$ cat src/rtl/song_sequencer.sv
// song_sequencer: steps through a per-song note table in a synchronous ROM.
// For each entry it registers the note code and plays it for a number of
// duration units, each unit being TICK_DIV clock cycles long.
//
// state   | meaning
// --------+------------------------------------------------------------
// S_IDLE  | waiting for start; busy low
// S_FETCH | rom_addr presented to the ROM
// S_WAIT  | ROM read latency; the edge leaving WAIT is the load decision
// S_PLAY  | unit counter running; beat on every wrap
module song_sequencer #(
  parameter int unsigned TICK_DIV = 3375000,
  parameter int unsigned IDX_W    = 8
) (
  input  logic             clk,
  input  logic             reset_n,
  input  logic             start,
  input  logic [1:0]       song,
  input  logic             abort,
  output logic [IDX_W+1:0] rom_addr,
  input  logic [11:0]      rom_data,
  output logic [5:0]       note,
  output logic             note_valid,
  output logic             note_start,
  output logic             beat,
  output logic             busy,
  output logic             done
);

  localparam int unsigned CNT_W = (TICK_DIV > 1) ? $clog2(TICK_DIV) : 1;
  localparam logic [CNT_W-1:0] UNIT_LAST = CNT_W'(TICK_DIV - 1);
  localparam logic [5:0] CODE_END = 6'h3F;

  typedef enum logic [1:0] {S_IDLE, S_FETCH, S_WAIT, S_PLAY} state_e;

  state_e             state_q;
  logic [1:0]         song_q;
  logic [IDX_W-1:0]   idx_q;
  logic [IDX_W-1:0]   idx_d;
  logic [IDX_W+1:0]   rom_addr_q;
  logic [5:0]         note_q;
  logic               note_valid_q;
  logic               note_start_q;
  logic               beat_q;
  logic               done_q;
  logic [CNT_W-1:0]   unit_q;
  logic [5:0]         dur_q;
  logic [5:0]         rom_code;
  logic [5:0]         rom_dur;

  assign idx_d    = idx_q + 1'b1;
  assign rom_code = rom_data[11:6];
  // A zero duration still plays for one unit.
  assign rom_dur  = (rom_data[5:0] == 6'd0) ? 6'd1 : rom_data[5:0];

  // Sequencer FSM with all outputs registered; abort outranks start, and
  // start restarts from any state.
  always_ff @(posedge clk or negedge reset_n) begin
    if (!reset_n) begin
      state_q      <= S_IDLE;
      song_q       <= 2'd0;
      idx_q        <= '0;
      rom_addr_q   <= '0;
      note_q       <= 6'd0;
      note_valid_q <= 1'b0;
      note_start_q <= 1'b0;
      beat_q       <= 1'b0;
      done_q       <= 1'b0;
      unit_q       <= '0;
      dur_q        <= 6'd0;
    end else begin
      note_start_q <= 1'b0;
      beat_q       <= 1'b0;
      done_q       <= 1'b0;
      if (abort) begin
        state_q      <= S_IDLE;
        note_valid_q <= 1'b0;
        unit_q       <= '0;
        dur_q        <= 6'd0;
      end else if (start) begin
        state_q      <= S_FETCH;
        song_q       <= song;
        idx_q        <= '0;
        rom_addr_q   <= {song, {IDX_W{1'b0}}};
        note_valid_q <= 1'b0;
        unit_q       <= '0;
        dur_q        <= 6'd0;
      end else begin
        case (state_q)
          S_IDLE: begin
            state_q <= S_IDLE;
          end
          S_FETCH: begin
            state_q <= S_WAIT;
          end
          S_WAIT: begin
            if (rom_code == CODE_END) begin
              state_q      <= S_IDLE;
              note_valid_q <= 1'b0;
              done_q       <= 1'b1;
            end else begin
              state_q      <= S_PLAY;
              note_q       <= rom_code;
              note_valid_q <= (rom_code != 6'd0);
              note_start_q <= 1'b1;
              dur_q        <= rom_dur;
              unit_q       <= '0;
            end
          end
          S_PLAY: begin
            if (unit_q == UNIT_LAST) begin
              unit_q <= '0;
              beat_q <= 1'b1;
              if (dur_q == 6'd1) begin
                dur_q <= 6'd0;
                if (&idx_q) begin
                  // Table exhausted: finish rather than wrap to entry 0.
                  state_q      <= S_IDLE;
                  note_valid_q <= 1'b0;
                  done_q       <= 1'b1;
                end else begin
                  state_q    <= S_FETCH;
                  idx_q      <= idx_d;
                  rom_addr_q <= {song_q, idx_d};
                end
              end else begin
                dur_q <= dur_q - 1'b1;
              end
            end else begin
              unit_q <= unit_q + 1'b1;
            end
          end
          default: begin
            state_q <= S_IDLE;
          end
        endcase
      end
    end
  end

  assign rom_addr   = rom_addr_q;
  assign note       = note_q;
  assign note_valid = note_valid_q;
  assign note_start = note_start_q;
  assign beat       = beat_q;
  assign done       = done_q;
  assign busy       = (state_q != S_IDLE);

endmodule
$ cat config.mk
export PLATFORM = asap7
export DESIGN_NAME = song_sequencer
export DESIGN_NICKNAME = d
export VERILOG_FILES = /design/src/rtl/song_sequencer.sv
export SDC_FILE = /design/constraint.sdc
export NUM_CORES = 1
export LEC_CHECK = 0
export BUFFER_PORTS_ARGS = -buffer_cell BUFx4_ASAP7_75t_R
export CORE_ASPECT_RATIO = 1.25
export CORE_MARGIN = 1
export CORE_UTILIZATION = 50
export CORNER = BC
export DETAILED_ROUTE_END_ITERATION = 12
export HOLD_SLACK_MARGIN = 5.0
export PLACE_DENSITY = 0.74
export RECOVER_POWER = 50
export SYNTH_ARGS = -nofsm -noshare
export SYNTH_HDL_FRONTEND = slang
export SYNTH_SLANG_ARGS = --single-unit
$ cat constraint.sdc
# times in ps, capacitances in fF
create_clock -name clk -period 230 [get_ports clk]
set_input_delay 23 -clock clk [delete_from_list [all_inputs] [get_ports clk]]
set_output_delay 23 -clock clk [all_outputs]
set_load 2 [all_outputs]
==> results of run 1 <==
-- power by group --
group	internal, mW	total (mW)	switching [mW]
registers	0.258	0.281	0.0236
logic	0.101	0.192	0.0913
clock network	0.0602	0.165	0.104
total	0.419	0.638	0.219
-- critical path, cell delays in order, from the launching register on --
cell and delay [ps]:
DFFASRHQNx1 49, OR4x1 28, OR5x1 33, OR5x1 37
BUFx3 24, AOI21x1 18, AO32x1 21
-- worst max-delay path by stage --
stage | startpoint | to | slack (ps)
after global routing | unit_q[11] | dur_q[1] | -0.8
after detailed placement | unit_q[1] | idx_q[4] | 3
after floorplan | unit_q[0] | idx_q[0] | 0.6
after global placement | unit_q[1] | idx_q[3] | 5
final | unit_q[7] | dur_q[5] | 4
after CTS | unit_q[11] | idx_q[4] | 4
-- area by class of cell --
type,count,area (um2)
Fill cell,471,32.1
Multi-Input combinational cell,218,22.7
Sequential cell,52,19.7
Timing Repair Buffer,87,8.02
Tap cell,78,2.27
Tie cell,52,2.27
Inverter,48,2.10
Clock buffer,8,0.685
-- layout by cell type, fill, tap and decap left out, types with 7 or more instances in the layout --
master / instances
INVx1: 48
AND3x1: 20
AO21x1: 24
BUFx4: 37
BUFx2: 24
DFFASRHQNx1: 52
OA211x2: 10
AND2x2: 12
OAI21x1: 16
TIEHIx1: 52
NOR2x1: 20
AO32x1: 12
OA21x2: 8
OR2x2: 7
NAND2x1: 10
OR4x1: 16
OR3x1: 22
BUFx3: 31
-- layer usage --
metal  routed length, um  up-vias
M1                     -     1407
M2                   297     1974
M3                   511      192
M4                    66       34
M5                    34        0
M6                     0        0
M7                     0        -
-- metrics by stage --
| stage | power, mW | area [um2] | hold WS, ps | instances | setup slack [ps] |
|---|---|---|---|---|---|
| 4_1_cts | 0.639 | 57.4 | 6.71 | 539 | 3.58 |
| 2_1_floorplan | 0.400 | 48.2 | 6.10 | 386 | 0.569 |
| 6_report | 0.638 | 57.8 | 7.39 | 543 | 4.24 |
| 5_1_grt | 0.660 | 57.8 | 5.10 | 543 | -0.810 |
| 3_5_place_dp | 0.475 | 55.7 | 39.0 | 517 | 3.34 |
| 3_3_place_gp | 0.474 | 55.7 | 38.5 | 517 | 5.33 |
-- registers in the layout (all words and copies together) (netlist names) --
signal and count:
done 1, idx_q 7, song_q 2, beat 1, unit_q 22, note_valid 1
dur_q 6, note 6, state_q 2, note_start 1, rom_addr 3
-- timing repair --
action,in CTS,in global routing
gates resized for setup,0,1
setup buffers,1,1
endpoints found under the setup margin,12,13
endpoints found under the hold margin,61,3
hold buffers,13,3
-- logic make-up after synthesis --
group / count (synthesis)
flops: 52
xor+xnor: 2
other cells: 1
buf+inv: 64
compound gates: 94
simple gates: 122
==> flow_summary.toml, run 1 <==
[drt]
drt_pass1_iterations = 4
vias = 3607
drt_wl_total_um = 909
drtAntennaViolNets = 0
post_drt_wl_per_cell_um = 1.67
avgViaCountPerCell = 6.64
drc = 0
drtIter0Drc = 101

[yosys]
syn_inst = 335
synth.area.top_cells = "DFFASRHQNx1 43%, AO21x1 4.6%, INVx1 4.6%, OR3x1 4.2%, OAI21x1 4.1%"
synth-simple-area-share = 0.244
ys_types = 31
yosys.area.top_type = "DFFASRHQNx1"
synthDominantCellAreaShare = 0.428
synth_warnings = 1
netlist_area_um2 = 46.0
synth_xor_area_frac = 0.00697
synth_compound_area_frac = 0.240
synth_top_flop_cell = "DFFASRHQNx1"
async_reset_ff_frac = 1.00
synth_comb_area_leader = "simple AND/OR/NAND/NOR gates"
synth_common_cells = "52 x DFFASRHQNx1, 48 x INVx1, 24 x AO21x1"
synth_most_common_cell = "DFFASRHQNx1"
syn_avg_cell_area_um2 = 0.137
ys_ff_latch = 52
synth_adder_area_share = 0
synth_seq_area_share = 0.428

[floorplanning]
rows = 39
coreArea_um2 = 89.8
die-area_um2 = 135
die_h_um = 12.7
floorplan.initialDensity = 0.512
ios = 39
die_w_um = 10.6

[finish]
synthToLayoutAreaGrowth_pct = 25.5
final_util = 0.643
antennaDiodeCount = 0
drive_above_1_share = 0.303
nNetsFinal = 482

[placement]
place.gp.congestion = 0.566
portBuffers = 38
dpl.hpwl_um = 684

[grt]
grt.m4_usage = 0.0203
use_m2 = 0.167
grt_start_max_net_pins = 50
grt_pass1_vias = 3449
grt_pass1_wl_mm = 1.52
grt_overflow = 0
grtUsagem3 = 0.197
grt_usage = 0.0850
grt.busiest_layer = "M3"

[timing]
period_share = 0.982
rsz0062_at_grt = "true"
slew-limit-headroom = 0.504
finalClockSkew_ps = 5.57
max_freq_mhz = 4430
hold_viol = 0
finalSetupViolations = 0
drv_slew = 0
min_period_ps = 226
fin_setup_tns_ps = 0
worst_slew_pin_slew_ps = 159

[critical_path]
reg2reg_depth = 6
endpoint_kind = "flop"
r2r_setup_slack_ps = 4
crit_fanout = 11
arrival_ps = 255
regToRegEndpoint = "dur_q[5]"
path_class = "flop to flop"
worstPathRequired_ps = 259
critPathLaunchType = "flop"
reg2reg_from = "unit_q[7]"

[min_path]
holdPathEnd = "note[0]"
holdPathStages = 3
worstHoldPathType = "input port to flop"
holdCritStartpoint = "rom_data[6]"

[pwr]
power_density_mw_per_mm2 = 11100
max-vdd-ir-drop_mv = 4.58
p_leak_nw = 29.4

[clock_tree]
htreeDepth = 2
clkSlewWorstSetupHoldPaths_ps = 34
cts_root_buf = "BUFx2"
cts_buffers = 5
clock_latency_ps = 44
cts_tree = "done"
cts_buffer_depth = 2
clock-sinks = 52

[flow_run]
max_cap_violations = 0

[status]
outcome = "finished, final reports clean"
Power figures use the tool's default switching activity.
==> run 2: changes to the inputs <==
- BUFFER_PORTS_ARGS: -buffer_cell BUFx4_ASAP7_75t_R -> default
- DONT_BUFFER_PORTS: default -> 1
- PLACE_DENSITY: 0.74 -> 0.7
==> run 2 against run 1 <==
  * The flow now finishes with violations (setup timing)
  * Power is 3.3% lower
  * Combinational power fell by 11%
  * Clock power is essentially flat
  * Hold slack gained 0.65 ps
  * Clock-buffer cell count did not move
  * Cell count fell by 0.92%
  * Critical path depth unchanged
  * Sequential power barely moved
  * Utilization shrank 1.7 points
  * Non-clock buffer count fell by 5
  * Die area unchanged
  * Critical path type unchanged
  * Critical endpoint is now dur_q[3]
==> flow_summary.toml, run 2 (same netlist as run 1, synthesis figures left out) <==
[floorplanning]
die_h_um = 12.7
die-area_um2 = 135
floorplan.initialDensity = 0.512
rows = 39
ios = 39
coreArea_um2 = 89.8
die_w_um = 10.6

[critical_path]
crit_buf_inv = 1
crit_chain = "OR4x1 > OR5x1 > OR5x1 > BUFx6f > AOI21x1 > AO32x1"
critPathLaunchType = "flop"
worst-path-stages = 6
arrival_ps = 259
crit_top_cell = "OR5x1"
endpoint_kind = "flop"
path_class = "flop to flop"
path_delay_family = "simple AND/OR/NAND/NOR gates"
worstPathRequired_ps = 259
reg2reg_depth = 6
crit_slowest_cell = "DFFASRHQNx1"
crit_fanout = 14
cpPeakStageDelay_ps = 48

[placement]
place.gp.congestion = 0.576
portBuffers = 0
dp_slack_ps = 2.36
dpl.cell_count = 478
dpl.hpwl_um = 666

[min_path]
holdPathStages = 3
worstHoldPathType = "input port to flop"

[finish]
layout_commonest_cell = "BUFx2"
fillers = 508
synthToLayoutAreaGrowth_pct = 22.3
reg_top3 = "unit_q (22), idx_q (7)"
final_util = 0.626
nNetsFinal = 477
drive_above_1_share = 0.296
fin_cells = 538
antennaDiodeCount = 0
most-common-layout-cells = "57 x BUFx2, 52 x DFFASRHQNx1, 52 x TIEHIx1"
registers.top_by_ff_count = "unit_q"
largest_reg_flops = 22

[grt]
grt_pass1_vias = 3499
grt_usage = 0.0891
grt_overflow = 0
grt_pass1_wl_mm = 1.58
grt_start_max_net_pins = 53

[timing]
slew-limit-headroom = 0.471
rsz0062_at_grt = "true"
max_freq_mhz = 4340
hold_viol = 0
timing.final.ws_setup_ps = -0.319
finalClockSkew_ps = 4.69
finalSetupViolations = 3
drv_slew = 0
worst_slew_pin_slew_ps = 169
min_period_ps = 230
period_share = 1.00
holdWs_ps = 8.04

[clock_tree]
cts_root_buf = "BUFx2"
cts_buffer_depth = 2
clkSlewWorstSetupHoldPaths_ps = 33
cts_tree = "done"
clock_latency_ps = 42
htreeDepth = 2
clock-sinks = 52
cts_buffers = 5

[flow_run]
max_cap_violations = 0

[status]
outcome = "complete, but fails checks"
violations = "setup timing"

[pwr]
power_density_mw_per_mm2 = 11000
clkPwrFrac = 0.267
p_sw_uw = 218
p_leak_nw = 27.6
p_sw_frac = 0.354
combinationalPowerShare = 0.276
max-vdd-ir-drop_mv = 3.58
p_total_uw = 617
internal-power_uw = 399
seqPwrFrac = 0.456

[drt]
drt_pass1_iterations = 4
drt_wl_total_um = 958
drtAntennaViolNets = 0
post_drt_wl_per_cell_um = 1.78
drtIter0Drc = 101
routed-wl-m4_um = 71
drt-m2-wl_um = 315
route.m3.wl_um = 543
vias = 3629
drc = 0
avgViaCountPerCell = 6.75
==> run 2: per-layer routing <==
| layer | up-vias | track usage | share of wire |
|---|---|---|---|
| M1 | 1397 | - | - |
| M2 | 2021 | 0.177 | 0.33 |
| M3 | 181 | 0.210 | 0.57 |
| M4 | 30 | 0.0188 | 0.074 |
| M5 | 0 | 0.0224 | 0.029 |
| M6 | 0 | 0 | 0 |
| M7 | - | 0 | 0 |
==> run 2: final timing paths <==
path	start	endpoint	slack, ps
worst min-delay path	rom_data[1]	dur_q[1]	8
worst max register to register	unit_q[9]	dur_q[3]	-0.3
min in group asynchronous	reset_n	note[5]	11
worst min register to register	dur_q[5]	dur_q[5]	51
worst max-delay path	unit_q[9]	dur_q[3]	-0.3
max in group asynchronous	reset_n	unit_q[1]	185
==> run 2: worst register-to-register path: stages (launching register included) <==
cell and delay, ps:
DFFASRHQNx1 48, OR4x1 29, OR5x1 33, OR5x1 42, BUFx6f 21, AOI21x1 21
AO32x1 22
==> run 2: what timing repair did <==
item                                   CTS  global route
pin swaps                                6             2
endpoints found under the hold margin   79             4
resized for setup                        3             1
setup buffers                            1             1
setup endpoints to repair               19            24
hold buffers                            45             5
==> run 2: cell type report <==
cell class	count	area [um2]	area share
flip-flops and latches	52	19.7	0.350
inverters	48	2.10	0.0373
well taps	78	2.27	0.0404
tie cells	52	2.27	0.0404
multi-input cells	218	22.7	0.403
repair buffers	82	6.53	0.116
clock buffers	8	0.685	0.0122
==> run 2: power by group through the flow <==
stage | clock network (mW) | registers [mW] | logic, mW
floorplan | 0 | 0.286 | 0.114
global placement | 0 | 0.288 | 0.126
detailed placement | 0 | 0.289 | 0.127
CTS | 0.167 | 0.282 | 0.168
global route | 0.177 | 0.283 | 0.180
finish | 0.165 | 0.282 | 0.170
==> run 2: per-stage QoR <==
step,TNS [ps],instance area (um2)
2_1_floorplan,0,48.2
3_3_place_gp,0,51.6
3_5_place_dp,0,51.6
4_1_cts,-1.67,55.8
5_1_grt,-78.7,56.3
6_report,-0.776,56.3
==> run 3: changes to the inputs <==
- REMOVE_ABC_BUFFERS: default -> 1
==> run 3 against run 2 <==
  * Clock power is 7% higher
  * Fmax decreased by 0.18%
  * Sequential share of layout area shrank 0.12 points
  * Via count increased by 0.74%
  * Worst setup slack lost 0.42 ps
  * Clock skew is 0.16 ps lower
  * Sequential cell count is the same
  * Clock-buffer cell count fell by 1
  * Cell area is 0.34% higher
  * Global-route usage shrank 0.081 points
  * Hold slack worse by 0.49 ps
  * The flow still finishes with violations (setup timing)
  * Sequential power about the same
==> flow_summary.toml, run 3 (same netlist as run 1, synthesis figures left out) <==
[critical_path]
regToRegEndpoint = "idx_q[0]"
crit_chain = "OR4x1 > OR5x1 > OR5x1 > BUFx6f > OR5x1 > OAI21x1"
worstPathRequired_ps = 259
crit_fanout = 12
reg2reg_from = "unit_q[10]"
endpoint_kind = "flop"
worstSetupStartpoint = "unit_q[10]"
reg2reg_depth = 6
critPathLaunchType = "flop"
cpPeakStageDelay_ps = 49
endpoint = "idx_q[0]"
crit_top_cell = "OR5x1"
r2r_setup_slack_ps = -0.7
path_class = "flop to flop"
arrival_ps = 260
crit_slowest_cell = "DFFASRHQNx1"

[pwr]
max-vdd-ir-drop_mv = 4.07
power_density_mw_per_mm2 = 11100
p_leak_nw = 28.5

[placement]
place.gp.congestion = 0.549
dpl.hpwl_um = 680
portBuffers = 0
dpl_cell_area_um2 = 51.9

[drt]
vias = 3656
post_drt_wl_per_cell_um = 1.79
avgViaCountPerCell = 6.80
drt_wl_total_um = 961
drtIter0Drc = 91
drc = 0
drt_pass1_iterations = 4
drtAntennaViolNets = 0

[floorplanning]
die_w_um = 10.6
ios = 39
die-area_um2 = 135
floorplan.initialDensity = 0.512
coreArea_um2 = 89.8
rows = 39
die_h_um = 12.7

[clock_tree]
clock_latency_ps = 44
htreeDepth = 2
clkSlewWorstSetupHoldPaths_ps = 34
cts_buffers = 5
clock-sinks = 52
cts_buffer_depth = 2
cts_root_buf = "BUFx2"
cts_tree = "done"

[finish]
fillers = 531
final_util = 0.628
design_area_um2 = 56.5
ff_latch_area_um2 = 19.7
largest_reg_flops = 22
multi_input_area_um2 = 22.7
reg_top3 = "unit_q (22), idx_q (7)"
drive_above_1_share = 0.296
registers.top_by_ff_count = "unit_q"
most-common-layout-cells = "52 x DFFASRHQNx1, 52 x TIEHIx1, 49 x BUFx2"
synthToLayoutAreaGrowth_pct = 22.7
antennaDiodeCount = 0
nNetsFinal = 477

[timing]
timing.final.ws_setup_ps = -0.744
rsz0062_at_grt = "true"
finalClockSkew_ps = 4.53
slew-limit-headroom = 0.445
drv_slew = 0
finalSetupViolations = 1
worst_slew_pin_slew_ps = 177
min_period_ps = 231
period_share = 1.00
max_freq_mhz = 4330
hold_viol = 0

[min_path]
holdCritStartpoint = "start"
worstHoldPathType = "input port to flop"

[grt]
grt_pass1_wl_mm = 1.56
grt_pass1_vias = 3531
grt_start_max_net_pins = 53
grt_usage = 0.0883
grt_overflow = 0

[flow_run]
max_cap_violations = 0

[status]
violations = "setup timing"
outcome = "complete, but fails checks"
==> run 3: cell count changes in the layout (fill, tap and decap cells not counted), sizes merged <==
cell  previous run  this run
BUF             90        89
INV             48        49
==> run 3: metal layers <==
| metal | wire, um | GRT usage | up-vias |
|---|---|---|---|
| M2 | 317 | 0.173 | 2036 |
| M7 | 0 | 0 | - |
| M6 | 0 | 0 | 0 |
| M4 | 74 | 0.0209 | 36 |
| M1 | - | - | 1397 |
| M3 | 537 | 0.207 | 185 |
| M5 | 31 | 0.0246 | 2 |
==> run 3: timing repair <==
item | in CTS | in global routing
setup endpoints to repair | 25 | 17
setup buffers | 5 | 2
hold buffers | 38 | 5
resized for setup | 0 | 1
pin swaps | 1 | 5
hold endpoints to repair | 80 | 4
==> run 3: area by class of cell <==
class                      count  area share
multi-input combinational    218       0.402
tap                           78      0.0403
sequential                    52       0.349
tie                           52      0.0403
inverter                      48      0.0372
clock inverter                 1     0.00129
clock buffer                   7      0.0119
timing repair buffer          82       0.118
==> run 3: worst min path at each step <==
stage,cells past startpoint,endpoint,slack [ps]
2_1_floorplan,0,beat,6
3_3_place_gp,0,note[3],7
3_5_place_dp,0,note[3],7
4_1_cts,3,dur_q[5],5
5_1_grt,3,song_q[0],5
6_report,3,song_q[0],8
==> run 3: power breakdown <==
part           leakage (nW)  internal [mW]  switching (mW)  total [mW]
clock network         0.538         0.0675           0.109       0.177
registers              5.51          0.258          0.0244       0.282
logic                  22.5         0.0766          0.0883       0.165
total                  28.5          0.402           0.222       0.624
==> run 3: metrics by stage <==
| step | cells | hold slack (ps) | total power, mW | TNS [ps] | setup WS [ps] |
|---|---|---|---|---|---|
| floorplan | 370 | 6.10 | 0.396 | -1318 | -52.4 |
| global placement | 480 | 7.18 | 0.413 | 0 | 0.0816 |
| detailed placement | 480 | 7.25 | 0.415 | -21.6 | -2.62 |
| CTS | 531 | 5.27 | 0.625 | 0 | 0.657 |
| global route | 538 | 5.07 | 0.648 | -10.2 | -5.48 |
| finish | 538 | 7.54 | 0.624 | -0.744 | -0.744 |
==> run 3: critical path, delay by kind of cell (launching register included) <==
family,cells,cell delay [ps]
compound gates,1,7
buf+inv,1,22
flops,1,49
simple gates,4,138
